===== src/rtl/frame_ptr_ctrl_if.sv =====
// Request handshake and register-file control bundle for the frame-pointer controller.
interface frame_ptr_ctrl_if;
  logic       Op_Valid;
  logic       Op_Call;
  logic [2:0] Op_Shift;
  logic       Op_Ready;
  logic [2:0] Actual_Rd;
  logic [2:0] Actual_Rs;
  logic [2:0] Actual_Rm;
  logic [3:0] Rd_Addr;
  logic [3:0] Rs_Addr;
  logic [3:0] Rm_Addr;
  logic [3:0] New_FP;
  logic       FP_move;
  logic       FP_push_up;
  logic [3:0] Cur_FP;
  logic [3:0] Depth;
  logic       Fault;
  logic [1:0] Fault_Code;
  logic       Fault_Clr;

  modport slave (
    input  Op_Valid, Op_Call, Op_Shift, Actual_Rd, Actual_Rs, Actual_Rm, Fault_Clr,
    output Op_Ready, Rd_Addr, Rs_Addr, Rm_Addr, New_FP, FP_move, FP_push_up,
           Cur_FP, Depth, Fault, Fault_Code
  );

  modport master (
    output Op_Valid, Op_Call, Op_Shift, Actual_Rd, Actual_Rs, Actual_Rm, Fault_Clr,
    input  Op_Ready, Rd_Addr, Rs_Addr, Rm_Addr, New_FP, FP_move, FP_push_up,
           Cur_FP, Depth, Fault, Fault_Code
  );
endinterface


===== src/rtl/frame_ptr_ctrl.sv =====
// Frame-pointer controller: window-relative operand translation plus CALL/RTN
// window moves with a saved-FP stack and sticky fault reporting.
module frame_ptr_ctrl #(
  parameter int unsigned STACK_DEPTH = 8,
  parameter int unsigned FP_MAX      = 8
) (
  input logic              Clock,
  input logic              Reset_n,
  frame_ptr_ctrl_if.slave  bus
);

  localparam logic [0:0] ST_IDLE = 1'b0;
  localparam logic [0:0] ST_MOVE = 1'b1;

  localparam logic [1:0] FC_OVERFLOW  = 2'd1;
  localparam logic [1:0] FC_UNDERFLOW = 2'd2;
  localparam logic [1:0] FC_RANGE     = 2'd3;

  logic [0:0] state_q, state_d;
  logic [3:0] cur_fp_q, cur_fp_d;
  logic [3:0] new_fp_q, new_fp_d;
  logic       push_up_q, push_up_d;
  logic [3:0] depth_q, depth_d;
  logic       fault_q, fault_d;
  logic [1:0] code_q, code_d;

  logic [3:0] stack_q [16];
  logic       push_en;
  logic       accept;
  logic       fault_new;
  logic [1:0] code_new;
  logic [4:0] call_target;

  assign accept      = bus.Op_Valid && (state_q == ST_IDLE);
  assign call_target = {1'b0, cur_fp_q} + {2'b00, bus.Op_Shift};

  always_comb begin
    state_d   = state_q;
    cur_fp_d  = cur_fp_q;
    new_fp_d  = new_fp_q;
    push_up_d = push_up_q;
    depth_d   = depth_q;
    fault_d   = fault_q;
    code_d    = code_q;
    push_en   = 1'b0;
    fault_new = 1'b0;
    code_new  = '0;

    if (state_q == ST_MOVE) begin
      cur_fp_d = new_fp_q;
      state_d  = ST_IDLE;
    end else if (accept) begin
      if (bus.Op_Call) begin
        if (depth_q == STACK_DEPTH[3:0]) begin
          fault_new = 1'b1;
          code_new  = FC_OVERFLOW;
        end else if (bus.Op_Shift == 3'd0 || call_target > FP_MAX[4:0]) begin
          fault_new = 1'b1;
          code_new  = FC_RANGE;
        end else begin
          push_en   = 1'b1;
          depth_d   = depth_q + 4'd1;
          new_fp_d  = call_target[3:0];
          push_up_d = 1'b0;
          state_d   = ST_MOVE;
        end
      end else begin
        if (depth_q == 4'd0) begin
          fault_new = 1'b1;
          code_new  = FC_UNDERFLOW;
        end else begin
          depth_d   = depth_q - 4'd1;
          new_fp_d  = stack_q[depth_q - 4'd1];
          push_up_d = 1'b1;
          state_d   = ST_MOVE;
        end
      end
    end

    // A fault raised in the same cycle as Fault_Clr takes priority over the clear.
    if (fault_new) begin
      fault_d = 1'b1;
      code_d  = code_new;
    end else if (bus.Fault_Clr) begin
      fault_d = 1'b0;
      code_d  = '0;
    end
  end

  always_ff @(posedge Clock or negedge Reset_n) begin
    if (!Reset_n) begin
      state_q   <= ST_IDLE;
      cur_fp_q  <= '0;
      new_fp_q  <= '0;
      push_up_q <= 1'b0;
      depth_q   <= '0;
      fault_q   <= 1'b0;
      code_q    <= '0;
    end else begin
      state_q   <= state_d;
      cur_fp_q  <= cur_fp_d;
      new_fp_q  <= new_fp_d;
      push_up_q <= push_up_d;
      depth_q   <= depth_d;
      fault_q   <= fault_d;
      code_q    <= code_d;
    end
  end

  // Stack contents are don't-care after reset, so no reset branch here.
  always_ff @(posedge Clock) begin
    if (push_en) stack_q[depth_q] <= cur_fp_q;
  end

  assign bus.Op_Ready   = (state_q == ST_IDLE);
  assign bus.FP_move    = (state_q == ST_MOVE);
  assign bus.FP_push_up = push_up_q;
  assign bus.New_FP     = new_fp_q;
  assign bus.Cur_FP     = cur_fp_q;
  assign bus.Depth      = depth_q;
  assign bus.Fault      = fault_q;
  assign bus.Fault_Code = code_q;
  assign bus.Rd_Addr    = cur_fp_q + {1'b0, bus.Actual_Rd};
  assign bus.Rs_Addr    = cur_fp_q + {1'b0, bus.Actual_Rs};
  assign bus.Rm_Addr    = cur_fp_q + {1'b0, bus.Actual_Rm};

endmodule


===== src/flat_wrapper.sv =====
// flat-port wrapper written by rule: the top's interface ports become plain ports
module frame_ptr_ctrl_flat 
#(
  parameter int unsigned STACK_DEPTH = 8,
  parameter int unsigned FP_MAX      = 8
)
  (Clock, Reset_n, bus_Op_Valid, bus_Op_Call, bus_Op_Shift, bus_Actual_Rd, bus_Actual_Rs, bus_Actual_Rm, bus_Fault_Clr, bus_Op_Ready, bus_Rd_Addr, bus_Rs_Addr, bus_Rm_Addr, bus_New_FP, bus_FP_move, bus_FP_push_up, bus_Cur_FP, bus_Depth, bus_Fault, bus_Fault_Code);
  frame_ptr_ctrl_if bus_i ();
  input logic Clock;
  input logic Reset_n;
  input wire logic [$bits(bus_i.Op_Valid)-1:0] bus_Op_Valid;
  input wire logic [$bits(bus_i.Op_Call)-1:0] bus_Op_Call;
  input wire logic [$bits(bus_i.Op_Shift)-1:0] bus_Op_Shift;
  input wire logic [$bits(bus_i.Actual_Rd)-1:0] bus_Actual_Rd;
  input wire logic [$bits(bus_i.Actual_Rs)-1:0] bus_Actual_Rs;
  input wire logic [$bits(bus_i.Actual_Rm)-1:0] bus_Actual_Rm;
  input wire logic [$bits(bus_i.Fault_Clr)-1:0] bus_Fault_Clr;
  output wire logic [$bits(bus_i.Op_Ready)-1:0] bus_Op_Ready;
  output wire logic [$bits(bus_i.Rd_Addr)-1:0] bus_Rd_Addr;
  output wire logic [$bits(bus_i.Rs_Addr)-1:0] bus_Rs_Addr;
  output wire logic [$bits(bus_i.Rm_Addr)-1:0] bus_Rm_Addr;
  output wire logic [$bits(bus_i.New_FP)-1:0] bus_New_FP;
  output wire logic [$bits(bus_i.FP_move)-1:0] bus_FP_move;
  output wire logic [$bits(bus_i.FP_push_up)-1:0] bus_FP_push_up;
  output wire logic [$bits(bus_i.Cur_FP)-1:0] bus_Cur_FP;
  output wire logic [$bits(bus_i.Depth)-1:0] bus_Depth;
  output wire logic [$bits(bus_i.Fault)-1:0] bus_Fault;
  output wire logic [$bits(bus_i.Fault_Code)-1:0] bus_Fault_Code;
  assign bus_i.Op_Valid = bus_Op_Valid;
  assign bus_i.Op_Call = bus_Op_Call;
  assign bus_i.Op_Shift = bus_Op_Shift;
  assign bus_i.Actual_Rd = bus_Actual_Rd;
  assign bus_i.Actual_Rs = bus_Actual_Rs;
  assign bus_i.Actual_Rm = bus_Actual_Rm;
  assign bus_i.Fault_Clr = bus_Fault_Clr;
  assign bus_Op_Ready = bus_i.Op_Ready;
  assign bus_Rd_Addr = bus_i.Rd_Addr;
  assign bus_Rs_Addr = bus_i.Rs_Addr;
  assign bus_Rm_Addr = bus_i.Rm_Addr;
  assign bus_New_FP = bus_i.New_FP;
  assign bus_FP_move = bus_i.FP_move;
  assign bus_FP_push_up = bus_i.FP_push_up;
  assign bus_Cur_FP = bus_i.Cur_FP;
  assign bus_Depth = bus_i.Depth;
  assign bus_Fault = bus_i.Fault;
  assign bus_Fault_Code = bus_i.Fault_Code;
  frame_ptr_ctrl #(.STACK_DEPTH(STACK_DEPTH), .FP_MAX(FP_MAX)) u_core (.Clock(Clock), .Reset_n(Reset_n), .bus(bus_i));
endmodule

===== config.mk =====
export PLATFORM = asap7
export DESIGN_NAME = frame_ptr_ctrl_flat
export DESIGN_NICKNAME = d
export VERILOG_FILES = /design/src/rtl/frame_ptr_ctrl_if.sv /design/src/rtl/frame_ptr_ctrl.sv /design/src/flat_wrapper.sv
export SDC_FILE = /design/constraint.sdc
export NUM_CORES = 1
export LEC_CHECK = 0
export BUFFER_PORTS_ARGS = -buffer_cell BUFx2_ASAP7_75t_R
export CELL_PAD_IN_SITES_DETAIL_PLACEMENT = 1
export CELL_PAD_IN_SITES_GLOBAL_PLACEMENT = 1
export CORE_MARGIN = 1.2
export CORE_UTILIZATION = 43
export CORNER = TC
export CTS_CLUSTER_DIAMETER = 5
export DETAILED_ROUTE_END_ITERATION = 6
export PLACE_DENSITY = 0.79
export SLEW_MARGIN = 20
export SYNTH_ARGS = -nofsm -noshare
export SYNTH_HDL_FRONTEND = slang
export SYNTH_SLANG_ARGS = --single-unit

===== constraint.sdc =====
# times in ps, capacitances in fF
create_clock -name Clock -period 426 [get_ports Clock]
set_input_delay 63.9 -clock Clock [delete_from_list [all_inputs] [get_ports Clock]]
set_output_delay 63.9 -clock Clock [all_outputs]
set_load 1 [all_outputs]

==> results.json, run 1 <==
{
  "status": "complete, no violations",
  "synth-xor-area-share": 0.0401,
  "synth_comb_area_leader": "simple AND/OR/NAND/NOR gates",
  "ys_warn_count": 2,
  "final_common_cell": "DFFHQNx1",
  "setup_viol": 0,
  "holdWs_ps": 2.58,
  "maxCapViolations": 0,
  "p_leak_nw": 59.1,
  "synth_fa_ha_area_frac": 0.0244,
  "cts_resized": 0,
  "clk_pin_slew_ps": 25,
  "cp_slowest_cell": "DFFASRHQNx1",
  "final_nets": 558,
  "end_kind": "output pin",
  "cts_buffer_depth": 2,
  "place_area_um2": 68.5,
  "synthArstFlopShare": 0.221,
  "gp_congestion": 0.582,
  "wl_per_cell_um": 2.46,
  "ant_nets": 0,
  "cts_tree": "done",
  "regArea_um2": 23.9,
  "min_period_ps": 413,
  "dp.cells": 611,
  "setup_tns_ps": 0,
  "htreeDepth": 3,
  "fillers": 929,
  "vias": 4649,
  "drive_gt1_frac": 0.359,
  "grt_pass1_vias": 4415,
  "synth_simple_gate_area_frac": 0.241,
  "antennaDiodeCount": 0,
  "maxSlewViolCount": 0,
  "grt_usage": 0.0906,
  "cts-hold-fix-buffers": 0,
  "final_cells": 626,
  "ioPinCount": 47,
  "ys_ff_latch": 77,
  "crit_type": "reg -> out",
  "numCtsBuffers": 9,
  "clock-root-buffer": "BUFx4",
  "crit_family": "buffers and inverters",
  "drc": 0,
  "seq_area_frac_synth": 0.374,
  "cts.sinks": 77,
  "synth.distinct_cells": 37,
  "critPathLaunchType": "flop",
  "syn2layout_area_growth_pct": 9.93,
  "required_ps": 362,
  "crit_fanout": 11,
  "via_per_inst": 7.43,
  "cp.depth": 7,
  "cp_data_arrival_time_ps": 349,
  "final_cell_mix": "60 x DFFHQNx1, 50 x NAND2x1, 46 x BUFx2",
  "rows": 44,
  "peakVddDrop_uv": 4180,
  "design_area_um2": 70.4,
  "synth_compound_gate_area_share": 0.228,
  "grt_max_degree": 37,
  "io_buffers": 46,
  "hp-class": "in -> async",
  "drt_iter0_drc": 113,
  "cp.buffers_inverters": 4,
  "hold_viol_final": 0,
  "fin_skew_ps": 4.21,
  "grt_overflow_total": 0,
  "initial_core_util": 0.444,
  "clock.fmax_mhz": 2420,
  "synth_cells": 482,
  "syn_area_um2": 64.0,
  "insertion_delay_ps": 64,
  "postSynthAreaPerCell_um2": 0.133,
  "die_area_um2": 213,
  "relSlewSlack": 0.696,
  "grt_pass1_wl_um": 2400,
  "post-cts-setup-buffers": 0,
  "hpwl_um": 1120,
  "total_power_mw": 1.22,
  "fp.dieW_um": 14.6,
  "wl_um": 1540,
  "timing.final.crit_share": 0.970,
  "p_per_area_nw_per_um2": 17400,
  "grt_setup_unrepaired": "no",
  "ff2ff_setup_slack_ps": 30,
  "multi_input_area_um2": 34.2,
  "die_h_um": 14.6,
  "tightest_slew_ps": 97.4,
  "synth_flop_cell": "DFFHQNx1",
  "core_um2": 144,
  "crit_path_max_incr_delay_ps": 72,
  "dr.pass1.iters": 4,
  "crit_chain": "BUFx3, INVx5, BUFx3, FAx1, FAx1, XNOR2x2, BUFx2",
  "r2r_cells": 10
}
[cells in the mapped netlist (4+ instances only)]
library cell	n	share of area
NOR2x1	9	0.012
OR5x1	7	0.013
INVx1	37	0.025
DFFASRHQNx1	17	0.10
XNOR2x2	14	0.035
NAND2x1	50	0.068
OR3x1	10	0.014
BUFx6f	9	0.020
AO32x1	6	0.011
OR2x2	4	0.0055
FAx1	7	0.022
OA211x2	9	0.016
AO21x1	25	0.034
AOI21x1	32	0.058
OAI21x1	5	0.0091
BUFx2	24	0.027
OR4x1	10	0.016
DFFHQNx1	60	0.27
BUFx3	7	0.0096
AND3x1	12	0.016
OA21x2	45	0.072
AND4x1	33	0.053
AND2x2	28	0.038
[logic make-up after synthesis]
kind of cell | count (synthesis)
and+or+nand+nor | 165
AOI/OAI and AO/OA | 133
buffers and inverters | 82
DFF | 77
xor gates and xnor gates | 16
adders and majority gates | 8
other | 1
[final timing paths]
check                                            to                 start
setup / recovery                     bus_Rs_Addr[3]  u_core.bus.Cur_FP[1]
hold / removal             u_core.bus.Fault_Code[1]               Reset_n
setup reg to reg               u_core.stack_q[7][1]  u_core.bus.Cur_FP[0]
hold reg to reg                u_core.stack_q[3][3]  u_core.stack_q[3][3]
max in group asynchronous      u_core.bus.New_FP[2]               Reset_n
min in group Clock                 u_core.bus.Fault         bus_Fault_Clr
[where the power goes]
group / internal, mW / leakage [nW] / switching [mW] / total (mW)
clock: 0.0790 / 2.46 / 0.0749 / 0.154
combinational: 0.307 / 40.6 / 0.356 / 0.664
sequential: 0.346 / 16.0 / 0.0593 / 0.405
[state kept, by name (all words and copies together) (netlist names)]
register and flops:
u_core.stack_q 60, u_core.bus.Cur_FP 4, u_core.bus.Depth 4, u_core.bus.New_FP 4, u_core.bus.Fault_Code 2, u_core.bus.FP_move 1
u_core.bus.FP_push_up 1, u_core.bus.Fault 1
[per-stage QoR]
step                utilization  worst slack, ps
floorplan                     -             3.43
global placement          0.475             16.8
detailed placement        0.475             13.2
CTS                       0.488             10.2
global route              0.488            0.241
finish                    0.488             12.6
[routing by layer]
metal | routed length, um | GRT usage | share of wire
M5 | 37 | 0.0223 | 0.024
M7 | 0 | 0 | 0
M3 | 740 | 0.180 | 0.48
M4 | 154 | 0.0263 | 0.10
M2 | 605 | 0.211 | 0.39
M6 | 0 | 0 | 0
[area by class of cell]
type	instances	share of cell area
clock buffer	13	0.0247
clock inverter	2	0.00207
inverter	40	0.0261
multi-input combinational	322	0.485
sequential	77	0.340
tap	88	0.0365
tie	17	0.0106
timing repair buffer	67	0.0746
No activity file was read; power rests on OpenSTA's default activity.
==> run 2, diff against run 1 <==
CORE_ASPECT_RATIO = 1.5   (was unset)
==> run 2 against run 1 <==
- maximum frequency is 1.3% higher
- clock power shrank 6%
- routed wire length up 3.1%
- die area is 0.57% higher
- register-to-register slack lost 11 ps
- first-iteration DRC count decreased by 19%
- critical path depth unchanged
- combinational power about the same
- sequential share of layout area down 0.17 points
- hold slack worse by 0.13 ps
- critical path type unchanged
- largest cell class unchanged
==> results.json, run 2 (synthesized netlist as in run 1, its figures left out) <==
{
  "end_kind": "output pin",
  "initial_core_util": 0.444,
  "grt_overflow_total": 0,
  "grt_usage": 0.0911,
  "peakVddDrop_uv": 6200,
  "hold_viol_final": 0,
  "numCtsBuffers": 9,
  "wl_per_cell_um": 2.46,
  "cts.sinks": 77,
  "critPathLaunchType": "flop",
  "io_buffers": 46,
  "cts_tree": "done",
  "fp.dieW_um": 12.4,
  "fillers": 956,
  "clk_pin_slew_ps": 26,
  "crit_type": "reg -> out",
  "use_m3": 0.209,
  "p_leak_nw": 58.6,
  "rows": 54,
  "hp-class": "in -> async",
  "cp_slowest_cell": "DFFASRHQNx1",
  "min_period_ps": 408,
  "vias": 4707,
  "setup_viol": 0,
  "crit_path_max_incr_delay_ps": 78,
  "total_power_mw": 1.21,
  "core_um2": 144,
  "crit_top_cell": "FAx1",
  "reg2reg_to": "u_core.stack_q[7][3]",
  "final_cell_mix": "60 x DFFHQNx1, 50 x NAND2x1, 48 x BUFx2",
  "cts_buffer_depth": 2,
  "largest_register_ff_count": 60,
  "maxSlewViolCount": 0,
  "clock.fmax_mhz": 2450,
  "antennaDiodeCount": 0,
  "crit_chain": "BUFx6f, INVx5, BUFx3, FAx1, FAx1, XNOR2x2, BUFx2",
  "p_per_area_nw_per_um2": 17100,
  "post-cts-setup-buffers": 0,
  "required_ps": 362,
  "cp-endpoint": "bus_Rd_Addr[3]",
  "drc": 0,
  "gp_congestion": 0.597,
  "crit_fanout": 11,
  "top_register": "u_core.stack_q",
  "die_h_um": 17.3,
  "cp_data_arrival_time_ps": 344,
  "grt_pass1_vias": 4622,
  "htreeDepth": 3,
  "tightest_slew_ps": 118,
  "relSlewSlack": 0.632,
  "cts_resized": 0,
  "busiest_layer": "M3",
  "drive_gt1_frac": 0.358,
  "fin_skew_ps": 5.36,
  "dr.pass1.iters": 4,
  "via_per_inst": 7.30,
  "cts-hold-fix-buffers": 0,
  "startpoint": "u_core.bus.Cur_FP[1]",
  "final_common_cell": "DFFHQNx1",
  "wl_m3_um": 879,
  "grt_pass1_wl_um": 2450,
  "wl_um": 1590,
  "grt_util_m2": 0.179,
  "ant_nets": 0,
  "die_area_um2": 214,
  "final_nets": 556,
  "wl_m2_um": 530,
  "r2r_cells": 10,
  "hpwl_um": 1180,
  "wl_m4_um": 111,
  "setup_tns_ps": 0,
  "drt_iter0_drc": 91,
  "timing.final.crit_share": 0.958,
  "ioPinCount": 47,
  "syn2layout_area_growth_pct": 10.5,
  "grt_setup_unrepaired": "no",
  "ff2ff_setup_slack_ps": 19,
  "status": "complete, no violations",
  "grt_max_degree": 41,
  "maxCapViolations": 0,
  "grt_use_m4": 0.0206,
  "clock-root-buffer": "BUFx4",
  "insertion_delay_ps": 65,
  "r2r_start": "u_core.bus.Cur_FP[0]"
}
[run 2: layout make-up]
cell class	instances	area, um2	area share
Tap cell	108	3.15	0.0445
Sequential cell	77	23.9	0.338
Clock inverter	2	0.175	0.00247
Tie cell	17	0.744	0.0105
Inverter	40	1.84	0.0260
Multi-Input combinational cell	322	34.2	0.483
Clock buffer	14	1.59	0.0225
Timing Repair Buffer	65	5.13	0.0726
[run 2: worst min path at each step]
stage / start / slack [ps] / endpoint
finish: Reset_n / 2 / u_core.bus.Fault
global route: Reset_n / 2 / u_core.bus.Fault
CTS: Reset_n / 2 / u_core.bus.Fault
detailed placement: u_core.stack_q[13][1] / 52 / u_core.stack_q[13][1]
global placement: u_core.stack_q[13][1] / 52 / u_core.stack_q[13][1]
floorplan: Reset_n / 43 / u_core.bus.Cur_FP[0]
[run 2: stage by stage]
step | hold WS [ps] | instances | util | instance area [um2] | setup WS [ps]
global route | 1.64 | 645 | 0.491 | 70.7 | 4.16
CTS | 1.59 | 645 | 0.491 | 70.7 | 13.6
finish | 2.45 | 645 | 0.491 | 70.7 | 17.9
floorplan | 42.7 | 498 | - | 64.7 | 3.43
detailed placement | 52.1 | 629 | 0.479 | 69.0 | 10.2
global placement | 51.7 | 629 | 0.479 | 69.0 | 14.3
[run 2: worst max-delay path, delay by kind of cell, from the launching register on]
family / cells / cell delay [ps]
xor gates and xnor gates: 1 / 41
adders and majority gates: 2 / 60
buffers and inverters: 4 / 96
DFF: 1 / 78
[run 2: where the power goes]
group / leakage [nW] / internal [mW] / switching [mW]
combinational: 40.5 / 0.305 / 0.357
clock: 2.17 / 0.0687 / 0.0755
sequential: 16.0 / 0.346 / 0.0588
total: 58.6 / 0.720 / 0.491
[run 2: per-layer routing]
metal	share of wire	vias up
M5	0.040	0
M2	0.33	2659
M3	0.55	249
M7	0	-
M1	-	1741
M4	0.070	58
M6	0	0
==> run 3, diff against run 2 <==
BUFFER_PORTS_ARGS = unset   (was -buffer_cell BUFx2_ASAP7_75t_R)
CORE_UTILIZATION = 46   (was 43)
DONT_BUFFER_PORTS = 1   (was unset)
==> run 3 against run 2 <==
- utilization rose by 1.7 points
- combinational power fell by 7.9%
- die area fell by 5.4%
- flip-flop and latch count did not move
- highest routed layer unchanged
==> results.json, run 3 (synthesized netlist as in run 1, its figures left out) <==
{
  "grt_overflow_total": 0,
  "clock-root-buffer": "BUFx4",
  "cts_tree": "done",
  "critPathLaunchType": "flop",
  "crit_family": "simple AND/OR/NAND/NOR gates",
  "drc": 0,
  "multi_input_area_um2": 34.2,
  "routed.top_layer": "M5",
  "cts_buffer_depth": 2,
  "post-place-ws_ps": 31.6,
  "fillers": 887,
  "syn2layout_area_growth_pct": 6.54,
  "final_core_util": 0.508,
  "setup_viol": 0,
  "largest_register_ff_count": 60,
  "maxCapViolations": 0,
  "hpwl_um": 1110,
  "cts.sinks": 77,
  "hp-class": "in -> reg",
  "drive_gt1_frac": 0.303,
  "crit_path_max_incr_delay_ps": 83,
  "final_nets": 514,
  "maxSlewViolCount": 0,
  "grt_pass1_wl_um": 2350,
  "setup_tns_ps": 0,
  "dp.cells": 579,
  "core_um2": 134,
  "initial_core_util": 0.477,
  "clock.fmax_mhz": 2480,
  "crit_fanout": 12,
  "fin_skew_ps": 5.18,
  "timing.final.crit_share": 0.947,
  "ioPinCount": 47,
  "drt_iter0_drc": 111,
  "dr.pass1.iters": 5,
  "wl_m4_um": 135,
  "wl_m3_um": 810,
  "wl_per_cell_um": 2.57,
  "htreeDepth": 3,
  "die_h_um": 16.8,
  "min_from": "bus_Fault_Clr",
  "holdWs_ps": 6.02,
  "cts_resized": 0,
  "final_cell_mix": "60 x DFFHQNx1, 50 x NAND2x1, 45 x OA21x2",
  "crit_chain": "INVx1, NAND2x1, FAx1, XNOR2x2, XNOR2x2, NAND3x1, MAJx2, OR5x1, NAND2x1, OA21x2",
  "grt_setup_unrepaired": "no",
  "final_cells": 599,
  "peakVddDrop_uv": 5970,
  "cp_data_arrival_time_ps": 456,
  "hold_viol_final": 0,
  "final_common_cell": "DFFHQNx1",
  "p_leak_nw": 56.8,
  "top_register": "u_core.stack_q",
  "regArea_um2": 23.9,
  "rows": 52,
  "die_area_um2": 203,
  "final.setup.worst_slack_ps": 22.5,
  "cp.depth": 10,
  "clk_pin_slew_ps": 28,
  "status": "complete, no violations",
  "min_period_ps": 403,
  "numCtsBuffers": 9,
  "cp.buffers_inverters": 1,
  "relSlewSlack": 0.644,
  "io_buffers": 0,
  "crit_type": "reg -> reg",
  "ff2ff_setup_slack_ps": 23,
  "antennaDiodeCount": 0,
  "whs_endpoint": "u_core.bus.Fault_Code[1]",
  "required_ps": 479,
  "grt_max_degree": 41,
  "via_per_inst": 7.66,
  "end_kind": "flop",
  "r2r_start": "u_core.bus.Cur_FP[0]",
  "tightest_slew_ps": 114,
  "vias": 4587,
  "wl_um": 1540,
  "r2r_cells": 10,
  "p_per_area_nw_per_um2": 17600,
  "reg2reg_to": "u_core.stack_q[11][3]",
  "grt_usage": 0.0920,
  "cp_slowest_cell": "OR5x1",
  "whs_path_depth": 2,
  "fp.dieW_um": 12.0,
  "insertion_delay_ps": 66,
  "gp_congestion": 0.634,
  "ant_nets": 0,
  "grt_pass1_vias": 4239,
  "wl_m2_um": 528
}
[run 3: cell count changes in the layout (fill, tap and decap cells not counted), sizes merged]
cell,delta
BUF,-43
INV,+1
[run 3: repair_timing]
| item | in CTS | in global routing |
|---|---|---|
| hold buffers | 2 | 2 |
| endpoints found under the hold margin | 18 | 2 |
| setup buffers | 0 | 0 |
| setup endpoints to repair | 0 | 0 |
[run 3: per-layer routing]
metal  track usage  vias up
M1               -     1657
M2           0.188     2600
M3           0.200      279
M4          0.0267       51
M5          0.0305        0
M6               0        0
M7               0        -
[run 3: worst max-delay path by stage]
| stage | startpoint | endpoint | slack (ps) |
|---|---|---|---|
| after floorplan | u_core.bus.Cur_FP[0] | u_core.stack_q[15][2] | 3 |
| after global placement | u_core.bus.Cur_FP[0] | u_core.stack_q[7][3] | 32 |
| after detailed placement | u_core.bus.Cur_FP[0] | u_core.stack_q[7][1] | 32 |
| after CTS | u_core.bus.Cur_FP[0] | u_core.stack_q[11][3] | 26 |
| after global routing | u_core.bus.Cur_FP[0] | u_core.stack_q[11][3] | 13 |
| final | u_core.bus.Cur_FP[0] | u_core.stack_q[11][3] | 23 |
[run 3: where the power goes]
part / total, mW / switching [mW] / leakage [nW] / internal [mW]
Sequential: 0.404 / 0.0577 / 16.0 / 0.346
Clock: 0.187 / 0.0805 / 3.35 / 0.107
Combinational: 0.610 / 0.344 / 37.5 / 0.266
[run 3: final cells by class]
cell class                 count  share of cell area
timing repair buffer          23              0.0304
multi-input combinational    322               0.501
tie                           17              0.0109
inverter                      40              0.0269
sequential                    77               0.351
clock buffer                  13              0.0323
clock inverter                 3             0.00321
tap                          104              0.0445
[run 3: through the flow]
step	area (um2)	total power, mW
after floorplan	64.7	0.943
after global placement	65.5	1.01
after detailed placement	65.5	1.02
after CTS	68.1	1.20
after global routing	68.2	1.24
final	68.2	1.20
